File: src/rtl/seg7_byte_rx.sv
// Receive side of the 7-segment loopback: decodes active-low segment patterns
// back to hex nibbles and pairs them (low digit first) into bytes on a valid/ready port.
module seg7_byte_rx #(
    parameter int ERR_W = 8
) (
    input  logic             CLOCK_50,
    input  logic             reset,
    input  logic [6:0]       seg_in,
    input  logic             seg_valid,
    output logic             seg_ready,
    output logic [7:0]       byte_out,
    output logic             byte_valid,
    input  logic             byte_ready,
    output logic             lo_pending,
    output logic             err_pulse,
    output logic [ERR_W-1:0] err_cnt
);

    typedef enum logic [1:0] {EXP_LO, EXP_HI, HOLD} state_e;

    state_e           state_q, state_d;
    logic [3:0]       lo_q, lo_d;
    logic [7:0]       byte_q, byte_d;
    logic             err_pulse_q, err_pulse_d;
    logic [ERR_W-1:0] err_cnt_q, err_cnt_d;

    logic       legal;
    logic [3:0] nibble;
    logic       accept;

    // NOTE: every always_comb output gets a default first so no path leaves it unassigned (no latch).
    always_comb begin
        legal  = 1'b1;
        nibble = 4'h0;
        unique case (seg_in)
            7'b1000000: nibble = 4'h0;
            7'b1111001: nibble = 4'h1;
            7'b0100100: nibble = 4'h2;
            7'b0110000: nibble = 4'h3;
            7'b0011001: nibble = 4'h4;
            7'b0010010: nibble = 4'h5;
            7'b0000010: nibble = 4'h6;
            7'b1111000: nibble = 4'h7;
            7'b0000000: nibble = 4'h8;
            7'b0010000: nibble = 4'h9;
            7'b0001000: nibble = 4'hA;
            7'b0000011: nibble = 4'hB;
            7'b1000110: nibble = 4'hC;
            7'b0100001: nibble = 4'hD;
            7'b0000110: nibble = 4'hE;
            7'b0001110: nibble = 4'hF;
            default:    legal  = 1'b0;
        endcase
    end

    assign accept = seg_valid && seg_ready;

    always_comb begin
        state_d     = state_q;
        lo_d        = lo_q;
        byte_d      = byte_q;
        err_pulse_d = 1'b0;
        err_cnt_d   = err_cnt_q;
        seg_ready   = 1'b0;
        byte_valid  = 1'b0;
        lo_pending  = 1'b0;

        unique case (state_q)
            EXP_LO: begin
                seg_ready = 1'b1;
                if (accept && legal) begin
                    lo_d    = nibble;
                    state_d = EXP_HI;
                end
            end
            EXP_HI: begin
                seg_ready  = 1'b1;
                lo_pending = 1'b1;
                if (accept) begin
                    if (legal) begin
                        byte_d  = {nibble, lo_q};
                        state_d = HOLD;
                    end else begin
                        state_d = EXP_LO;
                    end
                end
            end
            HOLD: begin
                byte_valid = 1'b1;
                if (byte_ready) state_d = EXP_LO;
            end
            default: state_d = EXP_LO;
        endcase

        // Error path is independent of state; accept already implies seg_ready.
        if (accept && !legal) begin
            err_pulse_d = 1'b1;
            if (err_cnt_q != {ERR_W{1'b1}}) err_cnt_d = err_cnt_q + ERR_W'(1);
        end
    end

    // NOTE: sequential state uses non-blocking assignments so all registers update together.
    always_ff @(posedge CLOCK_50) begin
        if (reset) begin
            state_q     <= EXP_LO;
            lo_q        <= 4'h0;
            byte_q      <= 8'h00;
            err_pulse_q <= 1'b0;
            err_cnt_q   <= '0;
        end else begin
            state_q     <= state_d;
            lo_q        <= lo_d;
            byte_q      <= byte_d;
            err_pulse_q <= err_pulse_d;
            err_cnt_q   <= err_cnt_d;
        end
    end

    assign byte_out  = byte_q;
    assign err_pulse = err_pulse_q;
    assign err_cnt   = err_cnt_q;

endmodule

File: config.mk
export PLATFORM = ihp-sg13g2
export DESIGN_NAME = seg7_byte_rx
export DESIGN_NICKNAME = d
export VERILOG_FILES = /design/src/rtl/seg7_byte_rx.sv
export SDC_FILE = /design/constraint.sdc
export NUM_CORES = 1
export LEC_CHECK = 0
export BUFFER_PORTS_ARGS = -buffer_cell sg13g2_buf_2
export CAP_MARGIN = 20
export CELL_PAD_IN_SITES_DETAIL_PLACEMENT = 1
export CELL_PAD_IN_SITES_GLOBAL_PLACEMENT = 2
export CORE_MARGIN = 18
export CORE_UTILIZATION = 30
export CTS_CLUSTER_SIZE = 6
export DETAILED_ROUTE_END_ITERATION = 10
export PLACE_DENSITY = 0.75
export SKIP_LAST_GASP = 1
export SLEW_MARGIN = 20
export SYNTH_ARGS = -nofsm -noshare
export SYNTH_HDL_FRONTEND = slang
export SYNTH_SLANG_ARGS = --single-unit
File: constraint.sdc
create_clock -name CLOCK_50 -period 1.79 [get_ports CLOCK_50]
set_input_delay 0.179 -clock CLOCK_50 [delete_from_list [all_inputs] [get_ports CLOCK_50]]
set_output_delay 0.179 -clock CLOCK_50 [all_outputs]
set_load 0.05 [all_outputs]
==> impl.org, run 1 <==
** Outcome
- Result of the run :: finished clean

** Synthesis
- Ranking of synthesized cells by area :: dfrbpq_1 (41%), mux2_1 (11%), nor2b_1 (8.2%)
- After synthesis, the netlist uses 32 different library cells.
- Synth Area per Inst :: 15.6 um^2
- Yosys reg bits :: 23
- Dominant combinational cell family by area after synthesis :: simple AND/OR/NAND/NOR gates
- Measured against the total synthesized area, the mux share comes to 11.2%.
- Compound-Gate Fraction of Synth Area :: ~7.7%
- Mapped cell area :: approximately 2800 um^2
- Register area share after synthesis :: 40.8%
- In this run the biggest area consumer among cell types represents between 40% and 50% of the synthesized area.
- Of the total synthesized cell area, the portion taken by XOR and XNOR cells is 0.526%.
- Largest area contributor in the synthesized netlist :: dfrbpq_1
- Simple-gate area share of the yosys netlist :: 31.0%
- Synthesis handed over a netlist of 177 instances.
- For this run, the number of Yosys warnings is 1.

** Floorplan
- From left edge to right edge, the die measures 132 um.
- For this design the top-level I/O count stands at 31.
- After floorplanning, the core was sized to cover ~9000 um^2.
- For this configuration, the core starts out at a cell density of 30.6%.
- The initialized floorplan defines 25 standard-cell rows.
- Die Area :: between 15,000 and 20,000 um^2
- Number of well-tap cells placed :: 0
- The die is 132 um tall.

** Detailed routing
- Routed length per placed instance :: roughly 22 um
- Total DRC errors in the routed layout :: 0
- In this run, the number of DRC markers left after iteration 0 of detailed routing was 39.
- The detail route stage leaves a number of antenna-violating nets equal to 0.
- Wires add up to 5210 um.
- After detailed routing, the number of vias per cell comes to 5.36.
- Length of the first detailed-routing pass in iterations :: 4
- Total vias in the final route :: 1,265

** STA
- At the pin with the least slew margin, the transition time is 295 ps.
- Hold is met by 161 ps.
- Achievable frequency :: 730 MHz
- The worst path in the final design needs a cycle of 1370 ps, including I/O delays and setup.
- Setup violations remaining at the end of the flow were counted as 0.
- In this run the tightest slew margin relative to its limit is roughly nine tenths.
- Setup clock skew after layout :: roughly 4.6 ps
- Final cycle utilization of the critical path :: 76.5%
- Setup repair after global routing left no endpoint under its margin.
- Setup total negative slack on the finished layout was measured at 0 ps.
- Max-fanout violation count :: 0
- Final Hold Viols :: 0
- Final slew viol count :: 0

** Clock tree
- TritonCTS built the clock tree.
- Gates resized during post-CTS repair numbered 0.
- The root buffer cell chosen for the clock tree is buf_4.
- Clock latency of the later-clocked register in the worst-skew pair :: 190 ps
- After clock tree synthesis, the clock-pin slew on the worst setup and hold paths is 50 ps.
- The tree built by TritonCTS fans out to 23 sinks.
- In this run the deepest clock path goes through 2 buffers.
- Buffers inserted during clock tree synthesis total 5.
- The number of hold buffers added after CTS was 0.
- H-tree lvl count :: 2
- Post-CTS timing repair inserted 0 buffers for setup.

** Critical path
- Required time at the worst-slack endpoint :: 1870 ps
- At the worst endpoint, the arrival time is around 1500 ps.
- STA classifies the critical path endpoint as a register.
- Maximum fanout along the worst path :: 6
- Startpoint kind of the worst setup timing path :: input port
- The critical path in this run is classified as input port to register.

** Cells and area
- After the last flow step, the layout net total stands at 248.
- Most frequent cells in the layout :: buf_2 (32), nor2b_1 (25), dfrbpq_1 (23), tiehi (23), mux2_1 (17)
- Layout cell share with drive strength beyond 1 :: 18.6%
- Area overhead of the layout relative to synthesis :: 15.2%
- Fill count :: 690
- Most common cell after layout, fill and taps aside :: buf_2
- Diodes inserted :: 0

** GRT
- The number of global-route vias before repair was 1,403.
- Global router's overall resource usage :: ~4.4%
- Entering global routing, the biggest net connects 9 pins.
- Global-route wire length before repair :: 8770 um
- GR Overflow Total :: 0
- The initial antenna violation count came to 0.

** Placed design
- At the end of routability-driven placement, the weighted congestion stood at 0.482.
- Summed over all nets, the half-perimeter wirelength after detailed placement is about 4200 um.
- During placement, the flow inserted port buffers numbering 30.

** Power
- For this design the static power due to leakage is 349 nW.
- VDD sags by at most 1.20 mV.
- Cell Pwr Density :: approximately 320 nW/um^2

** Run
- Number of max-capacitance violations reported :: 0

** Hold path
- The worst hold path belongs to the class input port to register.
flip-flops by register name (all words and copies together) (netlist names):
register and cells:
err_pulse 1, err_cnt 8, state_q 2, byte_out 8
lo_q 4
power breakdown:
group | internal, mW | switching [mW]
Combinational | 0.0385 | 0.0653
Clock | 0.105 | 0.110
Sequential | 0.702 | 0.00391
Total | 0.845 | 0.179
cells by family after synthesis:
kind of cell    Yosys count
other cells               1
simple gates             92
flops                    23
mux                      17
xor+xnor                  1
buf+inv                  21
compound gates           22
worst max-delay path, cell delays in order:
cell,delay [ps]
buf_2,80
buf_1,130
nor2_2,70
and3_1,100
nor3_1,120
nand4_1,210
buf_1,170
buf_1,130
nor4_1,170
o21ai_1,80
per-stage QoR:
step | setup slack, ps | util (%) | std cells | instance area, um^2 | power (mW)
after floorplan | 502 | - | 199 | 2920 | 0.796
after global placement | 266 | 34.4 | 230 | 3100 | 0.819
after detailed placement | 205 | 34.4 | 230 | 3100 | 0.819
after CTS | 411 | 35.3 | 236 | 3180 | 1.04
after global routing | 305 | 35.3 | 236 | 3180 | 1.07
final | 421 | 35.3 | 236 | 3180 | 1.02
Yosys cell counts:
| master | n |
|---|---|
| or2_2 | 2 |
| mux2_1 | 17 |
| nand2b_1 | 8 |
| nor3_1 | 9 |
| o21ai_1 | 10 |
| a21o_1 | 1 |
| buf_16 | 1 |
| nor4_2 | 1 |
| tiehi | 1 |
| a21oi_2 | 1 |
| nand2_1 | 8 |
| buf_8 | 2 |
| a22oi_1 | 3 |
| dlygate4sd2_1 | 1 |
| nor2b_1 | 25 |
| and4_1 | 2 |
| nor2_2 | 2 |
| and2_1 | 2 |
| nor2b_2 | 1 |
| xnor2_1 | 1 |
| nand4_1 | 6 |
| and3_1 | 1 |
| dfrbpq_1 | 23 |
| buf_1 | 4 |
| nand3b_1 | 2 |
| nor4_1 | 4 |
| nor2_1 | 15 |
| buf_4 | 3 |
| nand3_1 | 3 |
| a21oi_1 | 7 |
| inv_1 | 10 |
| or2_1 | 1 |
cell type report:
class	instances	area, um^2	share of cell area, %
multi-input cells	132	1390	43.8
inverters	10	54.4	1.71
clock inverters	1	5.44	0.171
tie cells	23	167	5.25
flip-flops and latches	23	1130	35.4
repair buffers	42	363	11.4
clock buffers	5	72.6	2.28
routing by layer:
metal | routed length [um] | track usage (%) | vias up | part of all wire (%)
Metal1 | - | - | 713 | -
Metal2 | 2780 | 11.1 | 549 | 53
Metal3 | 2390 | 7.07 | 3 | 46
Metal4 | 33 | 0 | 0 | 0.63
Metal5 | 0 | 0 | - | 0
worst paths after layout:
| kind | from | end | slack [ps] | cells past startpoint |
|---|---|---|---|---|
| min reg2reg | err_cnt[7] | err_cnt[7] | 330 | 2 |
| max reg2reg | err_cnt[1] | err_cnt[4] | 440 | 6 |
| min | reset | err_pulse | 160 | 2 |
| max | seg_in[6] | err_cnt[6] | 420 | 10 |
No activity file was read; power rests on OpenSTA's default activity.
==> run 2: changes to the inputs <==
--- a/config.mk
+++ b/config.mk
@@ -13,7 +13,7 @@
 export CORE_UTILIZATION = 30
 export CTS_CLUSTER_SIZE = 6
 export DETAILED_ROUTE_END_ITERATION = 10
-export PLACE_DENSITY = 0.75
+export PLACE_DENSITY = 0.77
 export SKIP_LAST_GASP = 1
 export SLEW_MARGIN = 20
 export SYNTH_ARGS = -nofsm -noshare
==> constraint.sdc (replaced) <==
create_clock -name CLOCK_50 -period 1.2 [get_ports CLOCK_50]
set_input_delay 0.12 -clock CLOCK_50 [delete_from_list [all_inputs] [get_ports CLOCK_50]]
set_output_delay 0.12 -clock CLOCK_50 [all_outputs]
set_load 0.05 [all_outputs]
==> run 2 against run 1 <==
Against the previous run:
- sequential power is 49% higher
- critical path type is now register to register
- global-route usage up 0.19 points
- sequential share of layout area shrank 5.1 points
- via count is 11% higher
- die area unchanged
==> impl.org, run 2 (synthesis results as in run 1) <==
** Outcome
- Result of the run: finished clean (unchanged).

** Floorplan
- Site row count :: 25 (unchanged)
- Number of well-tap cells placed :: 0 (unchanged)
- The x dimension of the die came to 132 um (unchanged).
- Starting density of the core :: 30.6% (unchanged)
- The die outline area was 17,400 um^2 (unchanged).
- The die boundary height was 132 um (unchanged).
- The area of the placeable core is 9030 um^2 (unchanged).
- The number of top-level pins is 31 (unchanged).

** Detailed routing
- Routed length per placed instance :: 20.7 um (was 22.1 um)
- Antenna violation net count after detailed routing :: 0 (unchanged)
- The count of TritonRoute iterations in the first routing pass came to 4 (unchanged).
- The Metal4 routed wirelength is 34 um (was 33 um).
- Final wirelength :: 5750 um (was 5210 um)
- The wire length on Metal3 came to 2300 um (was 2390 um).
- The post-route Metal2 wirelength came to 3420 um (was 2780 um).
- Total DRC errors in the routed layout :: 0 (unchanged)
- Number of vias per cell after detailed routing :: 5.06 (was 5.36)
- The total vias in the final route was 1,408 (was 1,265).
- The number of design-rule violations left by the first detailed-router iteration was 70 (was 39).

** Power
- Proportion of power drawn by the clock network :: 20.5% (was 21.0%)
- The largest vdd supply drop is 3.25 mV (was 1.20 mV).
- Switching portion of total power :: 17.9% (was 17.5%)
- The leakage power figure came to 327 nW (was 349 nW).
- The share of power burned in registers is 66.0% (was 68.9%).
- Net switching power figure :: 0.286 mW (was 0.179 mW)
- Internal power component :: 1.31 mW (was 0.845 mW)
- Combinational cell fraction of total power :: 13.6% (was 10.1%)
- The power per unit of standard cell area is 427 nW/um^2 (was 322 nW/um^2).

** Critical path
- Maximum fanout along the worst path :: 5 (was 6)
- Series of cell instances along the critical path: nand4_1, nor2_2, nand2_2, o21ai_1, buf_2, nor2_1, mux2_1 (was buf_2, buf_1, nor2_2, and3_1, nor3_1, nand4_1, buf_1, buf_1, nor4_1, o21ai_1).
- The endpoint class of the critical path was a register (unchanged).
- Slowest stage delay, CP :: 190 ps (was 210 ps)
- The kind of launch point of the worst setup path is a register (was input port).
- Required time at the worst-slack endpoint :: 1270 ps (was 1870 ps)
- Signal arrival time at the worst endpoint :: 1200 ps (was 1450 ps)
- Crit path max-delay family :: simple AND/OR/NAND/NOR gates (unchanged)
- Library cell contributing the largest single delay on the critical path :: dfrbpq_2 (was nand4_1)
- R2R cell count :: 7 (was 6)
- WS Path Type :: register to register (was input port to register)
- The critical path depth came to 7 (was 10).
- Count of buffering cells on the critical path with inverters included :: 1 (was 4)

** Cells and area
- Most common cell after layout, fill and taps aside :: buf_1 (was buf_2)
- The final-stage net count came to 290 (was 248).
- The signed area change from the synthesized netlist to the final layout came to 35.3% (was 15.2%).
- The fraction of layout cells with a size suffix above 1 was 23.7% (was 18.6%).
- The number of inserted diodes came to 0 (unchanged).
- Most frequent cells in the layout: buf_1 (43), buf_2 (29), nor2b_1 (23), tiehi (23), dfrbpq_1 (19) (was buf_2 (32), nor2b_1 (25), dfrbpq_1 (23), tiehi (23), mux2_1 (17)).
- Fill count :: 653 (was 690)

** STA
- Subtracting the final worst setup slack from the clock period gives ~1100 ps.
- Final slew viol count :: 0 (unchanged)
- The final number of hold-violating endpoints is 0 (unchanged).
- The maximum clock skew at final layout came to 5.62 ps (was 4.59 ps).
- The max-fanout violation count was 0 (unchanged).
- Max_slew headroom :: 92.9% (was 88.2%)
- Sum of negative setup slack :: 0 ps (unchanged)
- The slew of the pin with the lowest slew margin is 178 ps (was 295 ps).
- The final number of setup-violating endpoints came to 0 (unchanged).
- Final cycle utilization of the critical path :: 93.5%
- Setup repair after global routing missed its margin :: no (unchanged)
- The smallest setup slack after layout was 78.2 ps (was 421 ps).
- Achievable frequency :: ~900 MHz

** Clock tree
- The TritonCTS clock tree is built (unchanged).
- H-tree lvl count :: 2 (unchanged)
- The worst-skew pair later-pin latency came to 190 ps (about the same).
- Number of buffers inserted during clock tree synthesis :: 5 (unchanged)
- The number of buffers added to fix hold violations after cts is 0 (unchanged).
- The maximum buffer depth of the clock tree is 2 (unchanged).
- The CTS clock-pin slew for the worst setup and hold paths came to 50 ps (about the same).
- The root cell of the clock tree is buf_4 (unchanged).
- The number of clock sinks came to 23 (unchanged).

** Hold path
- The worst min-delay path class is input port to register (unchanged).
- The depth of the worst hold-timing path was 3 (was 2).

** GRT
- GR Overflow Total :: 0 (unchanged)
- The wire length of the first global-routing pass was 9120 um (was 8770 um).
- Number of antenna violations at the first check in global routing :: 0 (unchanged)
- Global router's overall resource usage :: 4.61% (was 4.43%)
- The largest net degree at the start of global routing came to 9 (unchanged).
- The number of global-route vias before repair was 1,539 (was 1,403).

** Placed design
- The quantity of I/O buffers inserted on ports is 30 (unchanged).
- Hpwl dp :: 4600 um (was 4220 um)
- The routability congestion estimate is 0.481 (was 0.482).
- Setup slack after placement :: -188 ps (was 205 ps)

** Run
- Number of max-capacitance violations reported :: 0 (unchanged)
run 2: repair_timing:
item,CTS,global route
setup buffers,1,6
pin swaps,1,9
setup endpoints to repair,1,12
hold endpoints to repair,0,0
resized for setup,0,31
run 2: power by group through the flow:
stage / clock (mW) / combinational [mW] / sequential [mW]
finish: 0.326 / 0.216 / 1.05
global placement: 0 / 0.179 / 1.07
CTS: 0.339 / 0.182 / 1.05
global route: 0.373 / 0.236 / 1.05
floorplan: 0 / 0.107 / 1.08
detailed placement: 0 / 0.182 / 1.07
run 2: cell type report:
type / instances / area, um^2 / share of cell area (%)
clock buffers: 5 / 72.6 / 1.94
clock inverters: 1 / 5.44 / 0.146
inverters: 10 / 59.9 / 1.60
multi-input cells: 132 / 1440 / 38.7
flip-flops and latches: 23 / 1130 / 30.4
tie cells: 23 / 167 / 4.47
repair buffers: 84 / 853 / 22.8
run 2: per-layer routing:
| metal | track usage [%] | part of all wire (%) | up-vias |
|---|---|---|---|
| Metal1 | - | - | 800 |
| Metal2 | 12.4 | 59 | 600 |
| Metal3 | 6.79 | 40 | 8 |
| Metal4 | 0 | 0.59 | 0 |
| Metal5 | 0 | 0 | - |
run 2: metrics by stage:
step	cell area, um^2	total power [mW]	util (%)	hold slack, ps	cells
floorplan	2930	1.19	-	260	199
global placement	3390	1.24	37.5	319	265
detailed placement	3390	1.25	37.5	318	265
CTS	3470	1.57	38.5	118	272
global route	3740	1.66	41.4	113	278
finish	3740	1.59	41.4	125	278
run 2: worst reg2reg max path: stages, from the launching register on:
cell and delay [ps]:
dfrbpq_2 190, nand4_1 190, nor2_2 120, nand2_2 70, o21ai_1 110, buf_2 130
nor2_1 50, mux2_1 140
run 2: final timing paths:
| kind | from | to | slack, ps |
|---|---|---|---|
| setup / recovery | err_cnt[2] | err_cnt[0] | 80 |
| hold / removal | byte_ready | state_q[1] | 130 |
| setup reg to reg | err_cnt[2] | err_cnt[0] | 80 |
| hold reg to reg | err_cnt[7] | err_cnt[7] | 340 |
==> run 3: changes to the inputs <==
--- a/config.mk
+++ b/config.mk
@@ -10,10 +10,10 @@
 export CELL_PAD_IN_SITES_DETAIL_PLACEMENT = 1
 export CELL_PAD_IN_SITES_GLOBAL_PLACEMENT = 2
 export CORE_MARGIN = 18
-export CORE_UTILIZATION = 30
+export CORE_UTILIZATION = 33
 export CTS_CLUSTER_SIZE = 6
 export DETAILED_ROUTE_END_ITERATION = 10
-export PLACE_DENSITY = 0.77
+export PLACE_DENSITY = 0.84
 export SKIP_LAST_GASP = 1
 export SLEW_MARGIN = 20
 export SYNTH_ARGS = -nofsm -noshare
==> run 3 against run 2 <==
Against the previous run:
- clock-buffer cell count rose by 2
- maximum frequency rose by 1.2%
- sequential share of layout area rose by 1.5 points
- global-route usage rose by 0.30 points
- flip-flop and latch count did not move
- clock skew fell by 2.1 ps
- largest cell class unchanged
- highest routed layer unchanged
- hold slack got worse by 17 ps
- combinational power fell by 11%
- sequential power barely moved
- critical path depth rose by 1
==> impl.org, run 3 (synthesis results as in run 1) <==
** Critical path
- The worst endpoint data arrival time was 1190 ps (was 1200 ps).
- The endpoint class of the critical path is a register (unchanged).
- Maximum fanout along the worst path :: 6 (was 5)
- Slowest stage delay, CP :: 190 ps (about the same)
- The cell that appears most often on the critical path is buf_2.
- The kind of critical path is input port to register (was register to register).
- Required time at the worst-slack endpoint :: 1280 ps (was 1270 ps)
- Series of cell instances along the critical path :: buf_2, nor2b_2, a22oi_1, a21o_1, nand4_1, buf_2, nor3_1, mux2_1 (was nand4_1, nor2_2, nand2_2, o21ai_1, buf_2, nor2_1, mux2_1)
- The cell with the largest stage delay on the worst path is mux2_1 (was dfrbpq_2).
- The kind of launch point of the worst setup path is an input port (was register).

** Cells and area
- Footprint of the multi-input gates :: 1410 um^2 (was 1440 um^2)
- Diodes inserted :: 0 (unchanged)
- The final standard cell utilization of the core was 44.8% (was 41.4%).
- Fill count :: 614 (was 653)
- The most common cell after layout, fill and taps aside is buf_1 (unchanged).
- The final-stage net count is 286 (was 290).
- The final cell count without fillers was 276 (was 278).
- Most frequent cells in the layout: buf_1 (41), buf_2 (37), nor2b_1 (24) (was buf_1 (43), buf_2 (29), nor2b_1 (23), tiehi (23), dfrbpq_1 (19)).
- The fraction of layout cells with a size suffix above 1 came to 21.7% (was 23.7%).
- The footprint of the flip-flops and latches came to 1130 um^2 (unchanged).
- Area overhead of the layout relative to synthesis :: 28.7% (was 35.3%)

** GRT
- The overflow left after global routing came to 0 (unchanged).
- Global router's overall resource usage :: 4.92% (was 4.61%)
- Global-route wire length before repair :: 8940 um (was 9120 um)
- Number of global-route vias before repair :: 1,462 (was 1,539)
- The initial antenna violation count is 0 (unchanged).
- Pin count of the biggest net entering global routing :: 9 (unchanged)

** Power
- Cell Pwr Density :: 447 nW/um^2 (was 427 nW/um^2)
- Total power :: 1.59 mW (about the same)
- The largest vdd supply drop came to 2.05 mV (was 3.25 mV).
- P_leak :: 259 nW (was 327 nW)

** STA
- The highest attainable clock frequency is 902 MHz (was 891 MHz).
- Max_slew headroom :: 92.9% (about the same)
- The final number of setup-violating endpoints was 0 (unchanged).
- The final number of hold-violating endpoints was 0 (unchanged).
- Final slew viol count :: 0 (unchanged)
- Tmin final :: 1110 ps (was 1120 ps)
- The slew of the pin with the lowest slew margin is 177 ps (was 178 ps).
- The maximum clock skew at final layout came to 3.56 ps (was 5.62 ps).
- Setup repair after global routing missed its margin: yes (was no).
- The period utilization came to 92.4% (was 93.5%).
- Worst hold slack after final layout :: 109 ps (was 125 ps)
- The max-fanout violation count was 0 (unchanged).
- Sum of negative setup slack :: 0 ps (unchanged)

** Placed design
- Count of input and output buffers :: 30 (unchanged)
- The estimated wirelength of the detail-placed design was 4590 um (was 4600 um).
- Routability Congestion :: 0.465 (was 0.481)
- Placed Cells :: 266 (was 265)

** Detailed routing
- The number of design-rule violations left by the first detailed-router iteration was 90 (was 70).
- Total vias in the final route :: 1,401 (was 1,408)
- The count of TritonRoute iterations in the first routing pass is 4 (unchanged).
- Routed length per placed instance :: 20.2 um (was 20.7 um)
- The count of antenna-violating nets left after detailed routing is 0 (unchanged).
- The total wire length after detailed routing came to 5570 um (was 5750 um).
- Total DRC errors in the routed layout :: 0 (unchanged)
- Number of vias per cell after detailed routing :: 5.08 (was 5.06)

** Clock tree
- Number of buffers inserted during clock tree synthesis :: 5 (unchanged)
- The root cell of the clock tree was buf_4 (unchanged).
- H-tree lvl count :: 2 (unchanged)
- TritonCTS clock tree :: built (unchanged)
- The maximum buffer depth of the clock tree is 2 (unchanged).
- The worst-skew pair later-pin latency came to 190 ps (about the same).
- The CTS clock-pin slew for the worst setup and hold paths came to 40 ps (was 50 ps).
- The number of clock sinks was 23 (unchanged).

** Floorplan
- Starting density of the core :: 34.8% (was 30.6%)
- The die boundary height came to 127 um (was 132 um).
- The placement row count came to 23 (was 25).
- Placeable Area :: 7930 um^2 (was 9030 um^2)
- Top Ports :: 31 (unchanged)
- Number of well-tap cells placed :: 0 (unchanged)
- Horizontal die dimension :: 127 um (was 132 um)
- The die outline area was 16,300 um^2 (was 17,400 um^2).

** Run
- The count of max-cap constraint violations is 0 (unchanged).

** Hold path
- Worst min-delay path class :: input port to register (unchanged)

** Outcome
- Result of the run :: finished clean (unchanged)
[run 3: worst paths after layout]
path                endpoint  depth (start not counted)  startpoint  slack [ps]
setup / recovery  err_cnt[1]                          8   seg_in[4]          90
hold reg to reg   err_cnt[7]                          2  err_cnt[7]         340
setup reg to reg  err_cnt[1]                          7  err_cnt[3]         110
hold / removal     err_pulse                          2       reset         110
[run 3: timing repair]
action	CTS	global route
hold endpoints to repair	0	0
hold buffers	0	0
gates resized for setup	0	6
endpoints found under the setup margin	0	16
setup buffers	0	2
[run 3: final cells by class]
class / count / share of cell area (%)
timing repair buffer: 80 / 19.6
tie: 23 / 4.70
inverter: 10 / 1.53
clock inverter: 1 / 0.153
multi-input combinational: 132 / 39.7
clock buffer: 7 / 2.45
sequential: 23 / 31.9
[run 3: through the flow]
step | area (um^2) | setup slack, ps
detailed placement | 3420 | -132
global route | 3550 | -6.90
global placement | 3420 | -144
floorplan | 2930 | 14.0
finish | 3550 | 91.4
CTS | 3510 | 27.0
[run 3: metal layers]
layer | vias to the layer above | part of all wire, % | wire [um] | GRT usage [%]
Metal1 | 797 | - | - | -
Metal2 | 591 | 60 | 3360 | 13.8
Metal3 | 13 | 38 | 2140 | 6.75
Metal4 | 0 | 1.3 | 70 | 0
Metal5 | - | 0 | 0 | 0
[run 3: power breakdown]
part           internal (mW)  total, mW  switching [mW]
Sequential              1.05       1.05         0.00284
Clock                  0.175      0.347           0.172
Combinational         0.0823      0.192           0.109
Total                   1.31       1.59           0.284
[run 3: critical path: cells and delay by family]
kind,cells,cell delay [ps]
multiplexers,1,190
AO/OA/AOI/OAI,2,220
buffers and inverters,2,220
AND/OR/NAND/NOR,3,420
